`src/rtl/debug_reg_dumper_pkg.sv`:
```
// debug_reg_dumper shared definitions: FSM encodings and byte geometry.
// Consumed by debug_reg_dumper and word_serializer.
package debug_reg_dumper_pkg;

  localparam int NB_BYTE        = 8;
  localparam int BYTES_PER_WORD = 32 / NB_BYTE;

  typedef enum logic [2:0] {
    S_IDLE   = 3'd0,
    S_SELECT = 3'd1,
    S_LATCH  = 3'd2,
    S_SEND   = 3'd3,
    S_NEXT   = 3'd4,
    S_DONE   = 3'd5,
    S_CSUM   = 3'd6
  } state_t;

endpackage

```
`src/rtl/word_serializer.sv`:
```
// word_serializer: loads one register word and shifts it out MSB byte first
// over a valid/ready link; flags the handshake of the final byte.
module word_serializer #(
  parameter int NB_DATA = 32,
  parameter int NB_BYTE = 8
) (
  input  logic               i_clock,
  input  logic               i_reset,
  input  logic               i_load,
  input  logic [NB_DATA-1:0] i_word,
  output logic [NB_BYTE-1:0] o_tx_data,
  output logic               o_tx_valid,
  input  logic               i_tx_ready,
  output logic               o_last_sent
);
  import debug_reg_dumper_pkg::*;

  localparam int BPW    = NB_DATA / NB_BYTE;
  localparam int NB_CNT = $clog2(BPW + 1);

  logic [NB_DATA-1:0] r_shift;
  logic [NB_CNT-1:0]  r_cnt;
  logic               r_valid;
  logic               w_xfer;

  assign w_xfer      = r_valid && i_tx_ready;
  assign o_last_sent = w_xfer && (r_cnt == NB_CNT'(BPW - 1));
  assign o_tx_data   = r_shift[NB_DATA-1 -: NB_BYTE];
  assign o_tx_valid  = r_valid;

  // Load a word, then advance one byte per accepted handshake
  always_ff @(posedge i_clock or posedge i_reset) begin
    if (i_reset) begin
      r_shift <= '0;
      r_cnt   <= '0;
      r_valid <= 1'b0;
    end else if (i_load) begin
      r_shift <= i_word;
      r_cnt   <= '0;
      r_valid <= 1'b1;
    end else if (w_xfer) begin
      r_shift <= r_shift << NB_BYTE;
      r_cnt   <= r_cnt + 1'b1;
      if (o_last_sent)
        r_valid <= 1'b0;
    end
  end

endmodule

```
`src/rtl/debug_reg_dumper.sv`:
```
// debug_reg_dumper: walks the register bank debug port and streams every
// word as bytes. Optional trailing XOR checksum byte: DUMP_CHECKSUM_EN.
module debug_reg_dumper #(
  parameter int NB_DATA = 32,
  parameter int NB_REG  = 5,
  parameter int N_REGS  = 32,
  parameter int NB_BYTE = 8
) (
  input  logic               i_clock,
  input  logic               i_reset,
  input  logic               i_start,
  input  logic               i_halt,
  output logic               o_ctrl_read_debug_reg,
  output logic [NB_REG-1:0]  o_addr_debug_unit,
  input  logic [NB_DATA-1:0] i_reg_data,
  output logic [NB_BYTE-1:0] o_tx_data,
  output logic               o_tx_valid,
  input  logic               i_tx_ready,
  output logic               o_busy,
  output logic               o_done
);
  import debug_reg_dumper_pkg::*;

  state_t             r_state;
  logic [NB_REG-1:0]  r_idx;
  logic               r_done;
  logic               w_load;
  logic               w_last;
  logic [NB_BYTE-1:0] w_ser_data;
  logic               w_ser_valid;

  assign w_load = (r_state == S_LATCH);

  word_serializer #(
    .NB_DATA (NB_DATA),
    .NB_BYTE (NB_BYTE)
  ) u_ser (
    .i_clock     (i_clock),
    .i_reset     (i_reset),
    .i_load      (w_load),
    .i_word      (i_reg_data),
    .o_tx_data   (w_ser_data),
    .o_tx_valid  (w_ser_valid),
    .i_tx_ready  (i_tx_ready),
    .o_last_sent (w_last)
  );

`ifdef DUMP_CHECKSUM_EN
  logic [NB_BYTE-1:0] r_csum;
  logic               r_csum_valid;

  assign o_tx_data  = r_csum_valid ? r_csum : w_ser_data;
  assign o_tx_valid = w_ser_valid | r_csum_valid;

  // XOR of every data byte accepted since the dump began
  always_ff @(posedge i_clock or posedge i_reset) begin
    if (i_reset)
      r_csum <= '0;
    else if (r_state == S_IDLE && i_start && i_halt)
      r_csum <= '0;
    else if (w_ser_valid && i_tx_ready)
      r_csum <= r_csum ^ w_ser_data;
  end
`else
  assign o_tx_data  = w_ser_data;
  assign o_tx_valid = w_ser_valid;
`endif

  assign o_busy                = (r_state != S_IDLE);
  assign o_ctrl_read_debug_reg = o_busy;
  assign o_addr_debug_unit     = r_idx;
  assign o_done                = r_done;

  // Dump sequencer: per register select, latch, send bytes, advance
  always_ff @(posedge i_clock or posedge i_reset) begin
    if (i_reset) begin
      r_state <= S_IDLE;
      r_idx   <= '0;
      r_done  <= 1'b0;
`ifdef DUMP_CHECKSUM_EN
      r_csum_valid <= 1'b0;
`endif
    end else begin
      unique case (r_state)
        S_IDLE: begin
          if (i_start && i_halt)
            r_state <= S_SELECT;
        end
        S_SELECT: r_state <= S_LATCH;
        S_LATCH:  r_state <= S_SEND;
        S_SEND: begin
          if (w_last)
            r_state <= S_NEXT;
        end
        S_NEXT: begin
          if (r_idx == NB_REG'(N_REGS - 1)) begin
`ifdef DUMP_CHECKSUM_EN
            r_state      <= S_CSUM;
            r_csum_valid <= 1'b1;
`else
            r_state <= S_DONE;
            r_done  <= 1'b1;
`endif
          end else begin
            r_idx   <= r_idx + 1'b1;
            r_state <= S_SELECT;
          end
        end
`ifdef DUMP_CHECKSUM_EN
        S_CSUM: begin
          if (i_tx_ready) begin
            r_csum_valid <= 1'b0;
            r_state      <= S_DONE;
            r_done       <= 1'b1;
          end
        end
`endif
        S_DONE: begin
          r_done  <= 1'b0;
          r_idx   <= '0;
          r_state <= S_IDLE;
        end
        default: r_state <= S_IDLE;
      endcase
    end
  end

endmodule

```
`config.mk`:
```
export PLATFORM = ihp-sg13g2
export DESIGN_NAME = debug_reg_dumper
export DESIGN_NICKNAME = d
export VERILOG_FILES = /design/src/rtl/debug_reg_dumper_pkg.sv /design/src/rtl/word_serializer.sv /design/src/rtl/debug_reg_dumper.sv
export SDC_FILE = /design/constraint.sdc
export NUM_CORES = 1
export LEC_CHECK = 0
export BUFFER_PORTS_ARGS = -buffer_cell sg13g2_buf_2
export CAP_MARGIN = 20
export CORE_MARGIN = 22
export CORE_UTILIZATION = 54
export CTS_CLUSTER_SIZE = 8
export DETAILED_ROUTE_END_ITERATION = 6
export PLACE_DENSITY = 0.81
export SETUP_SLACK_MARGIN = 0.02
export SYNTH_ARGS = -nofsm -noshare
export SYNTH_HDL_FRONTEND = slang
export SYNTH_SLANG_ARGS = --single-unit
```
`constraint.sdc`:
```
create_clock -name i_clock -period 1.3 [get_ports i_clock]
set_input_delay 0.13 -clock i_clock [delete_from_list [all_inputs] [get_ports i_clock]]
set_output_delay 0.13 -clock i_clock [all_outputs]
set_load 0.01 [all_outputs]
```
### After elaboration in Yosys (flattened, before gate mapping)

Index checks and enable logic that the tools add are counted.

* add/sub/neg operators: 2
* equality and inequality tests: 11
* muxes and demuxes: 15
* reduce and logical (&&, ||, !) cells: 12

Operators by type and width (count)
* $mux W32: 2
* $mux W3: 5
* $pmux W3 S5: 1
* $pmux W5 S2: 1
* $eq A3 B2 Y1 const B: 3
* $reduce_and A2 Y1: 4
* $eq A3 B3 Y1 const B: 2
* $ne A2 B2 Y1 const B: 3
* $reduce_bool A2 Y1: 3
* $add A5 B1 Y5 const B: 1
* $eq A5 B5 Y1 const B: 1
* $mux W5: 1
* $mux W1: 4
* $add A3 B1 Y3 const B: 1
* $eq A3 B1 Y1 const B: 1
* $logic_and A1 B1 Y1: 3
* $logic_not A3 Y1: 1
* $reduce_bool A3 Y1: 1
* $ne A2 B1 Y1 const B: 1
* $pmux W1 S2: 1

* register bits: 45
* input port bits: 37
* word-level logic and storage cells: 46

### Logic depth before layout (Yosys ltp)

Gate-level depths: netlist (run 1).

* depth in word-level cells: 5
* depth in mapped cells: 5
* gate-level depth less buffers: 3

### Modules after synthesis

Synthesis (run 1) repeated with hierarchy kept, for this count alone.

* cells, all modules: 191
* area total of the unflattened synthesis: 3995.3 um2

Modules (own cells, without submodules)
* word_serializer: times used 1, cells each 138, area an instance 3137.1 um2
* debug_reg_dumper: times used 1, cells each 53, area an instance 858.2 um2

### Least setup slack after synthesis (run 1)

Ideal clock, no wire load.

* kind: register -> register
* start point: register u_ser.r_valid, in the netlist u_ser.o_tx_valid
* end point: register u_ser.r_shift[23]
* library setup time: 0.122 ns
* arrival: 0.716 ns
* path slack: 0.462 ns
* stages on the path, launching flop included: 6
* buffers on the path: 2
* clock period less this slack: 0.838 ns
* path through: dfrbpq_1 -> nand2_1 -> buf_4 -> buf_8 -> mux2_1 -> mux2_1

* longest elaborated chain between the ends: 2

Ends and longest elaborated chain
* start, declared: line word_serializer.sv:23 `logic r_valid;`
* start signal, assigned: line word_serializer.sv:36 `r_valid <= 1'b0;`
* start signal, assigned: line word_serializer.sv:40 `r_valid <= 1'b1;`
* start signal, assigned: line word_serializer.sv:45 `r_valid <= 1'b0;`
* $logic_and A1 B1 Y1: line word_serializer.sv:26 `assign w_xfer = r_valid && i_tx_ready;`
* $reduce_bool A2 Y1 (no source line)
* end signal, assigned: line word_serializer.sv:38 `r_shift <= i_word;`
* end signal, assigned: line word_serializer.sv:42 `r_shift <= r_shift << NB_BYTE;`
* end, declared: line word_serializer.sv:21 `logic [NB_DATA-1:0] r_shift;`

No other way between the ends.
A chain may end at the register's enable or synchronous reset.

### Worst setup path in the final report (run 1)

* start point: register r_state[0]
* end point: output port o_busy

* longest elaborated chain between the ends: 1

Ends and longest elaborated chain
* start, declared: line debug_reg_dumper.sv:24 `state_t r_state;`
* start signal, assigned: line debug_reg_dumper.sv:77 `r_state <= S_IDLE;`
* start signal, assigned: line debug_reg_dumper.sv:87 `r_state <= S_SELECT;`
* start signal, assigned: line debug_reg_dumper.sv:89 `S_SELECT: r_state <= S_LATCH;`
* $reduce_bool A3 Y1: line debug_reg_dumper.sv:69 `assign o_busy = (r_state != S_IDLE);`
* end, declared: line debug_reg_dumper.sv:19 `output logic o_busy,`

No other way between the ends.

==> run_results.csv, run 1 <==
group,metric,value,unit
timing,fin_crit_sh,0.8652,
timing,slew_headroom,0.9108,
setup_path,path_max_fanout,8,
clocking,cts_resized,0,
synth,synth_seq_cells,45,
synth,synth_comb_area_leader,"multiplexers",
outcome,status,"finished clean",
power,clkPwrFrac,0.124,
hold_path,holdPathStages,3,
power,p_leak,186.9,nW
placed_design,dpl_cell_area,4463,um^2
finish,postLayoutCellArea,4610,um^2
finish,drive_gt1_frac,0.2682,
grt,antenna_found_initial,0,
timing,skew,0.005544,ns
clocking,cts_htree_levels,3,
setup_path,reg2reg_to,"u_ser.r_shift[20]",
finish,areaGrowthSynthToFinish,14.10,%
detailed_routing,drtIter0Drc,63,
setup_path,r2r_slack,0.24,ns
timing,setup_ws,0.1753,ns
die,fp.dieW,130.5,um
hold_path,min_to,"u_ser.r_shift[6]",
power,power_density,966.9,nW/um^2
synth,synth_compound_gate_area_share,0.05523,
detailed_routing,vias,1506,
hold_path,hold_path_class,"in -> reg",
grt,grt-ovfl-total,0,
clocking,cts_tree,"done",
clocking,cts_made_buffers,9,
detailed_routing,first_pass_iters,4,
synth,synthMuxAreaShare,0.2155,
finish,finalNonFillerCells,261,
detailed_routing,wl_per_cell,25.21,um
synth,syn_inst,194,
timing,fmax,0.8891,GHz
timing,tightest_slew,0.2236,ns
placed_design,place_congestion,0.5313,
die,initial_utilization,0.5624,
timing,drv_fanout,0,
synth,netlist_area,4041,um^2
detailed_routing,drc,0,
finish,diodes,0,
setup_path,cp-start-kind,"flip-flop",
placed_design,place_inst,249,
die,fp.dieArea,17030,um^2
timing,setup-violations-final,0,
placed_design,dp_hpwl,5402,um
synth,syn_area_per_cell,20.83,um^2
job,cap_violations,0,
power,ir_worst_vdd,6416,uV
synth,ys_seq_area_frac,0.5456,
finish,finalNetCount,297,
synth,synth-xor-area-share,0.007185,
die,nWellTaps,0,
grt,track_usage,0.05456,
synth,yosys_warnings,1,
timing,finalCriticalPeriod,1.125,ns
placed_design,dp_slack,0.2353,ns
power,switching_share,0.2045,
grt,grt_pass1_vias,1565,
timing,hold_viol,0,
finish,nFillCells,368,
clocking,cts_setup_buffers,0,
clocking,cts_hold_buf,0,
clocking,clockBufferDepth,2,
setup_path,reg2reg_depth,4,
synth,syn_nets,231,
clocking,root_buffer,"buf_4",
hold_path,min_from,"i_reg_data[6]",
synth,synth_cell_types,26,
setup_path,cp.arrival,0.99,ns
placed_design,io_buffers,53,
setup_path,endpoint_kind,"output pin",
finish,final_core_util,0.6417,
timing,rsz0062_at_grt,"no",
setup_path,critPathKind,"reg -> out",
timing,fin_setup_tns,0,ns
detailed_routing,routed_wl,6581,um
die,rows,22,
setup_path,reg2reg_from,"r_state[0]",
power,intPower,3.546,mW
setup_path,crit_required,1.17,ns
die,top_level_ports,54,
grt,grt_pass1_wl,10320,um
synth,synthFlopType,"dfrbpq_1",
timing,slew_viol_final,0,
detailed_routing,vias_per_cell,5.770,
die,core,7185,um^2
synth,synth-simple-area-share,0.1136,
clocking,path_clk_slew,0.05,ns
grt,grt_max_degree,9,
power,seqPwrFrac,0.622,
power,switchingPower,0.9114,mW
power,combPwrFrac,0.254,
clocking,cts_sinks,45,
die,die_h,130.5,um
clocking,clock_latency,0.23,ns
power,power,4.458,mW
timing,hold_ws,0.06603,ns
detailed_routing,antenna_left,0,
[cell type report]
| class | instances | area, um^2 | area share |
|---|---|---|---|
| inverters | 5 | 27.22 | 0.005903 |
| repair buffers | 75 | 649.6 | 0.1409 |
| multi-input cells | 124 | 1582 | 0.3432 |
| clock buffers | 9 | 130.6 | 0.02834 |
| flip-flops and latches | 45 | 2205 | 0.4782 |
| clock inverters | 3 | 16.33 | 0.003542 |
[kinds of logic (layout without fill, tap and decap cells)]
family / Yosys count / count (layout)
and+or+nand+nor: 51 / 51
muxes: 48 / 48
DFF: 45 / 45
buffers and inverters: 25 / 92
AOI/OAI and AO/OA: 23 / 23
xor gates and xnor gates: 2 / 2
[placed cells by master, fill, tap and decap left out, types with 2 or more instances in the layout]
| cell type | instances |
|---|---|
| buf_1 | 17 |
| nand2_1 | 14 |
| dfrbpq_1 | 45 |
| nand3_1 | 13 |
| and2_1 | 6 |
| and4_1 | 2 |
| a221oi_1 | 2 |
| nor3_1 | 2 |
| inv_1 | 8 |
| o21ai_1 | 11 |
| buf_4 | 9 |
| buf_2 | 58 |
| nand2b_1 | 3 |
| a21oi_1 | 9 |
| nor2_1 | 4 |
| xor2_1 | 2 |
| mux2_1 | 48 |
[critical path, cell delays in order (launching register included)]
cell	delay, ns
dfrbpq_1	0.24
nor2_2	0.17
buf_1	0.15
nand2_1	0.10
buf_2	0.11
[worst max path at each step]
stage	start	end	slack, ns
after floorplan	i_reset	o_addr_debug_unit[0]	0.18
after global placement	r_state[0]	u_ser.r_shift[20]	0.29
after detailed placement	r_state[0]	u_ser.r_shift[24]	0.24
after CTS	r_state[0]	o_busy	0.18
after global routing	r_state[0]	o_ctrl_read_debug_reg	0.11
final	r_state[0]	o_busy	0.18
[metal layers]
layer / up-vias / GRT usage / wire length, um
Metal2: 645 / 0.1341 / 3475
Metal4: 0 / 0 / 55
Metal1: 845 / - / -
Metal3: 16 / 0.08948 / 3051
Metal5: - / 0 / 0
[cells in the mapped netlist, types with 2 or more instances]
cell,instances,share of area
nor3_1,2,0.0045
nand2_1,14,0.025
xor2_1,2,0.0072
nand2b_1,3,0.0067
and4_1,2,0.0072
a21oi_1,9,0.020
buf_2,2,0.0045
buf_8,3,0.018
buf_1,11,0.020
mux2_1,48,0.22
buf_4,4,0.014
and2_1,6,0.013
nand3_1,13,0.029
a221oi_1,2,0.0072
dfrbpq_1,45,0.55
nor2_1,4,0.0072
inv_1,5,0.0067
o21ai_1,11,0.025
[power by group through the flow]
stage | combinational (mW) | sequential [mW] | clock (mW)
2_1_floorplan | 0.960 | 2.74 | 0
3_3_place_gp | 1.11 | 2.80 | 0
3_5_place_dp | 1.14 | 2.81 | 0
4_1_cts | 1.14 | 2.78 | 0.564
5_1_grt | 1.23 | 2.82 | 0.615
6_report | 1.13 | 2.77 | 0.552
[flip-flops by register name (all words and copies together) (netlist names)]
register and cells:
u_ser.o_tx_valid 1, u_ser.r_shift 32, r_state 3, u_ser.r_cnt 3
o_addr_debug_unit 5, o_done 1
Power figures use the tool's default switching activity.
==> run 2: changes to the inputs <==
BUFFER_PORTS_ARGS = -buffer_cell sg13g2_buf_4   (was -buffer_cell sg13g2_buf_2)
REMOVE_ABC_BUFFERS = 1   (was default)
==> run_results.csv, run 2 (synthesis gave the netlist of run 1 again) <==
group,metric,value,unit
die,top_level_ports,54,
setup_path,cp-start-kind,"flip-flop",
clocking,cts_made_buffers,9,
setup_path,crit_slowest_cell,"dfrbpq_1",
finish,final_cell_mix,"buf_4 (62), mux2_1 (48), dfrbpq_1 (45)",
setup_path,cpPeakStageDelay,0.24,ns
detailed_routing,wl_metal2,3650,um
setup_path,critPathKind,"reg -> reg",
die,fp.dieW,130.5,um
detailed_routing,vias_per_cell,5.896,
setup_path,endpoint_kind,"flip-flop",
detailed_routing,antenna_left,0,
timing,fmax,0.9152,GHz
clocking,cts_hold_buf,0,
setup_path,critPathTopFamily,"buffers and inverters",
power,ir_worst_vdd,6348,uV
clocking,cts_setup_buffers,0,
hold_path,hold_path_class,"in -> reg",
setup_path,cp.arrival,1.21,ns
outcome,status,"finished clean",
finish,largest_reg_flops,32,
clocking,cts_resized,0,
clocking,path_clk_slew,0.05,ns
power,p_leak,178.6,nW
die,nWellTaps,0,
placed_design,place_congestion,0.5189,
setup_path,crit_required,1.41,ns
clocking,cts_htree_levels,3,
grt,grt_max_degree,9,
grt,grt_pass1_wl,10830,um
timing,finalCriticalPeriod,1.093,ns
detailed_routing,drtIter0Drc,80,
power,seqPwrFrac,0.609,
grt,grt_pass1_vias,1669,
detailed_routing,routed_wl,6774,um
clocking,cts_tree,"done",
clocking,clock_latency,0.23,ns
finish,final-seq-area,2205,um^2
power,power_density,932.7,nW/um^2
grt,antenna_found_initial,0,
die,die_h,130.5,um
timing,slew_viol_final,0,
power,combPwrFrac,0.268,
placed_design,io_buffers,53,
detailed_routing,vias,1533,
setup_path,path_cells,"nand2_1 -> buf_1 -> buf_1 -> mux2_1 -> mux2_1",
finish,mostFrequentLayoutCell,"buf_4",
setup_path,path_max_fanout,6,
detailed_routing,route.metal4.wl,119,um
detailed_routing,wl_per_cell,26.05,um
timing,skew,0.006256,ns
power,clkPwrFrac,0.123,
timing,tightest_slew,0.2323,ns
timing,rsz0062_at_grt,"no",
detailed_routing,drc,0,
power,switching_share,0.2050,
die,core,7185,um^2
timing,fin_crit_sh,0.8405,
power,power,4.563,mW
placed_design,dp_hpwl,5416,um
power,intPower,3.627,mW
finish,finalNetCount,296,
finish,areaGrowthSynthToFinish,21.06,%
grt,track_usage,0.05749,
finish,final_core_util,0.6808,
job,cap_violations,0,
finish,nFillCells,335,
grt,grt-ovfl-total,0,
power,switchingPower,0.9351,mW
timing,hold_viol,0,
finish,multiInputGateArea,1582,um^2
timing,drv_fanout,0,
clocking,root_buffer,"buf_4",
die,fp.dieArea,17030,um^2
timing,slew_headroom,0.9073,
finish,regMostFlops,"u_ser.r_shift",
clocking,clockBufferDepth,2,
timing,setup-violations-final,0,
finish,postLayoutCellArea,4892,um^2
finish,drive_gt1_frac,0.2692,
detailed_routing,wl_metal3,3004,um
placed_design,dpl_cell_area,4745,um^2
timing,fin_setup_tns,0,ns
detailed_routing,first_pass_iters,4,
die,rows,22,
die,initial_utilization,0.5624,
setup_path,worst-path-buf-inv,2,
clocking,cts_sinks,45,
finish,diodes,0,
run 2: power groups by stage:
stage	logic (mW)	clock network, mW	registers [mW]
2_1_floorplan	0.814	0	2.79
3_3_place_gp	1.21	0	2.80
3_5_place_dp	1.23	0	2.81
4_1_cts	1.25	0.575	2.79
5_1_grt	1.35	0.638	2.82
6_report	1.22	0.561	2.78
run 2: layout make-up:
| class | instances | area share |
|---|---|---|
| Sequential cell | 45 | 0.4507 |
| Multi-Input combinational cell | 124 | 0.3234 |
| Timing Repair Buffer | 74 | 0.1903 |
| Clock buffer | 9 | 0.02671 |
| Inverter | 5 | 0.005564 |
| Clock inverter | 3 | 0.003338 |
run 2: worst min-delay path: stages:
cell and delay (ns):
buf_4 0.06, nand3_1 0.04, o21ai_1 0.04
run 2: per-layer routing:
| metal | vias to the layer above | part of all wire | track usage |
|---|---|---|---|
| Metal1 | 834 | - | - |
| Metal2 | 679 | 0.54 | 0.1447 |
| Metal3 | 20 | 0.44 | 0.09173 |
| Metal4 | 0 | 0.018 | 0 |
| Metal5 | - | 0 | 0 |
run 2: path summary, 6_finish.rpt:
kind	from	end	slack (ns)	depth (start not counted)
min	i_reg_data[6]	u_ser.r_shift[6]	0.07	3
max	u_ser.o_tx_valid	u_ser.r_shift[27]	0.21	5
max reg2reg	u_ser.o_tx_valid	u_ser.r_shift[27]	0.21	5
max in group asynchronous	i_reset	u_ser.o_tx_valid	0.72	4
min reg2reg	u_ser.r_shift[3]	u_ser.r_shift[3]	0.30	2
min in group asynchronous	i_reset	u_ser.r_shift[7]	0.23	2
run 2: stage by stage:
step | hold slack (ns) | std cells | setup WS [ns]
2_1_floorplan | 0.2327 | 174 | -0.1098
3_3_place_gp | 0.2804 | 248 | 0.2521
3_5_place_dp | 0.2875 | 248 | 0.2231
4_1_cts | 0.05863 | 260 | 0.2018
5_1_grt | 0.04158 | 260 | 0.1186
6_report | 0.06650 | 260 | 0.2074
==> run 3: changes to the inputs <==
CORE_UTILIZATION = 49   (was 54)
PLACE_DENSITY = 0.77   (was 0.81)
clock period = 0.98 ns   (was 1.3 ns; I/O delays follow)
==> run_results.csv, run 3 (synthesis gave the netlist of run 1 again) <==
group,metric,value,unit
outcome,status,"finished clean",
grt,grt-ovfl-total,0,
timing,drv_fanout,0,
placed_design,place_congestion,0.5076,
power,switching_share,0.2052,
timing,hold_viol,0,
detailed_routing,route.metal4.wl,68,um
timing,finalCriticalPeriod,0.9118,ns
finish,largest_reg_flops,32,
power,ir_worst_vdd,11800,uV
power,clkPwrFrac,0.118,
setup_path,cp-start-kind,"flip-flop",
setup_path,crit_required,0.88,ns
finish,finalNetCount,311,
timing,slew_viol_final,0,
detailed_routing,drtIter0Drc,73,
clocking,cts_made_buffers,9,
setup_path,reg2reg_from,"r_state[2]",
finish,diodes,0,
detailed_routing,vias,1577,
hold_path,holdPathStages,3,
finish,drive_gt1_frac,0.3164,
power,power,6.185,mW
clocking,root_buffer,"buf_4",
finish,finalNonFillerCells,275,
setup_path,path_max_fanout,6,
detailed_routing,wl_metal2,3919,um
setup_path,cp.arrival,0.81,ns
hold_path,min_to,"u_ser.r_shift[4]",
die,fp.dieW,134.8,um
power,power_density,1211,nW/um^2
setup_path,endpoint_kind,"output pin",
detailed_routing,wl_metal3,3160,um
placed_design,dp_hpwl,5792,um
grt,grt_pass1_vias,1689,
clocking,cts_sinks,45,
die,fp.dieArea,18170,um^2
detailed_routing,first_pass_iters,4,
timing,fin_crit_sh,0.9304,
die,initial_utilization,0.5123,
die,die_h,134.8,um
timing,setup-violations-final,0,
timing,skew,0.006548,ns
placed_design,dpl_cell_area,4895,um^2
finish,nFillCells,371,
detailed_routing,drc,0,
grt,track_usage,0.05689,
power,p_leak,215.7,nW
detailed_routing,routed_wl,7148,um
die,top_level_ports,54,
detailed_routing,antenna_left,0,
detailed_routing,vias_per_cell,5.735,
die,rows,23,
clocking,cts_tree,"done",
timing,fmax,1.097,GHz
finish,areaGrowthSynthToFinish,26.36,%
die,core,7887,um^2
clocking,path_clk_slew,0.05,ns
power,intPower,4.916,mW
placed_design,io_buffers,53,
grt,antenna_found_initial,0,
timing,rsz0062_at_grt,"yes",
detailed_routing,wl_per_cell,25.99,um
power,combPwrFrac,0.289,
power,seqPwrFrac,0.593,
timing,tightest_slew,0.2302,ns
timing,slew_headroom,0.9082,
hold_path,min_from,"i_reg_data[4]",
job,cap_violations,0,
setup_path,critPathKind,"reg -> out",
finish,postLayoutCellArea,5106,um^2
finish,final_cell_mix,"buf_4 (70), mux2_1 (48), dfrbpq_1 (43)",
clocking,clock_latency,0.23,ns
setup_path,reg2reg_to,"u_ser.r_shift[10]",
grt,grt_pass1_wl,11020,um
setup_path,reg2reg_depth,5,
finish,mostFrequentLayoutCell,"buf_4",
clocking,cts_htree_levels,3,
placed_design,place_inst,258,
clocking,clockBufferDepth,2,
grt,grt_max_degree,9,
setup_path,r2r_slack,0.09,ns
power,switchingPower,1.270,mW
hold_path,hold_path_class,"in -> reg",
finish,regMostFlops,"u_ser.r_shift",
timing,hold_ws,0.03347,ns
die,nWellTaps,0,
run 3: changes by cell type in the layout (fill, tap and decap cells not counted), sizes merged:
cell  delta
buf     +15
run 3: worst max-delay path: stages (launching register included):
cell and delay (ns):
dfrbpq_2 0.21, nor2_2 0.08, buf_2 0.12, nand2_1 0.08
buf_4 0.09
run 3: how the worst max path moves through the flow:
stage                           end              from
2_1_floorplan     u_ser.r_shift[10]  u_ser.o_tx_valid
3_3_place_gp      u_ser.r_shift[27]        i_tx_ready
3_5_place_dp   o_addr_debug_unit[0]        r_state[2]
4_1_cts                      o_busy        r_state[2]
5_1_grt                      o_busy        r_state[2]
6_report                     o_busy        r_state[2]
run 3: power by group through the flow:
stage / Clock, mW / Combinational [mW] / Sequential, mW
2_1_floorplan: 0 / 1.08 / 3.70
3_3_place_gp: 0 / 1.70 / 3.70
3_5_place_dp: 0 / 1.73 / 3.72
4_1_cts: 0.760 / 1.79 / 3.67
5_1_grt: 0.822 / 1.95 / 3.72
6_report: 0.731 / 1.79 / 3.67
run 3: per-layer routing:
layer,share of wire,global-route usage
Metal5,0,0
Metal4,0.0095,0
Metal3,0.44,0.08920
Metal2,0.55,0.1454
run 3: what timing repair did:
action	in CTS	in global routing
endpoints found under the hold margin	0	0
setup endpoints to repair	2	26
pin swaps	1	0
gates resized for setup	4	5
hold buffers	0	0
setup buffers	3	2
run 3: layout make-up:
class                      instances  area (um^2)  area share
sequential                        45         2208      0.4325
clock buffer                       9        130.6     0.02559
multi-input combinational        124         1586      0.3106
clock inverter                     3        16.33    0.003198
inverter                           5        27.22    0.005330
timing repair buffer              89         1138      0.2228
run 3: stage by stage:
stage	setup slack, ns	utilization	setup TNS [ns]
after floorplan	-0.4298	-	-18.21
after global placement	0.1227	0.6207	0
after detailed placement	0.08711	0.6207	0
after CTS	0.03726	0.6432	0
after global routing	0.002319	0.6473	0
final	0.06819	0.6473	0
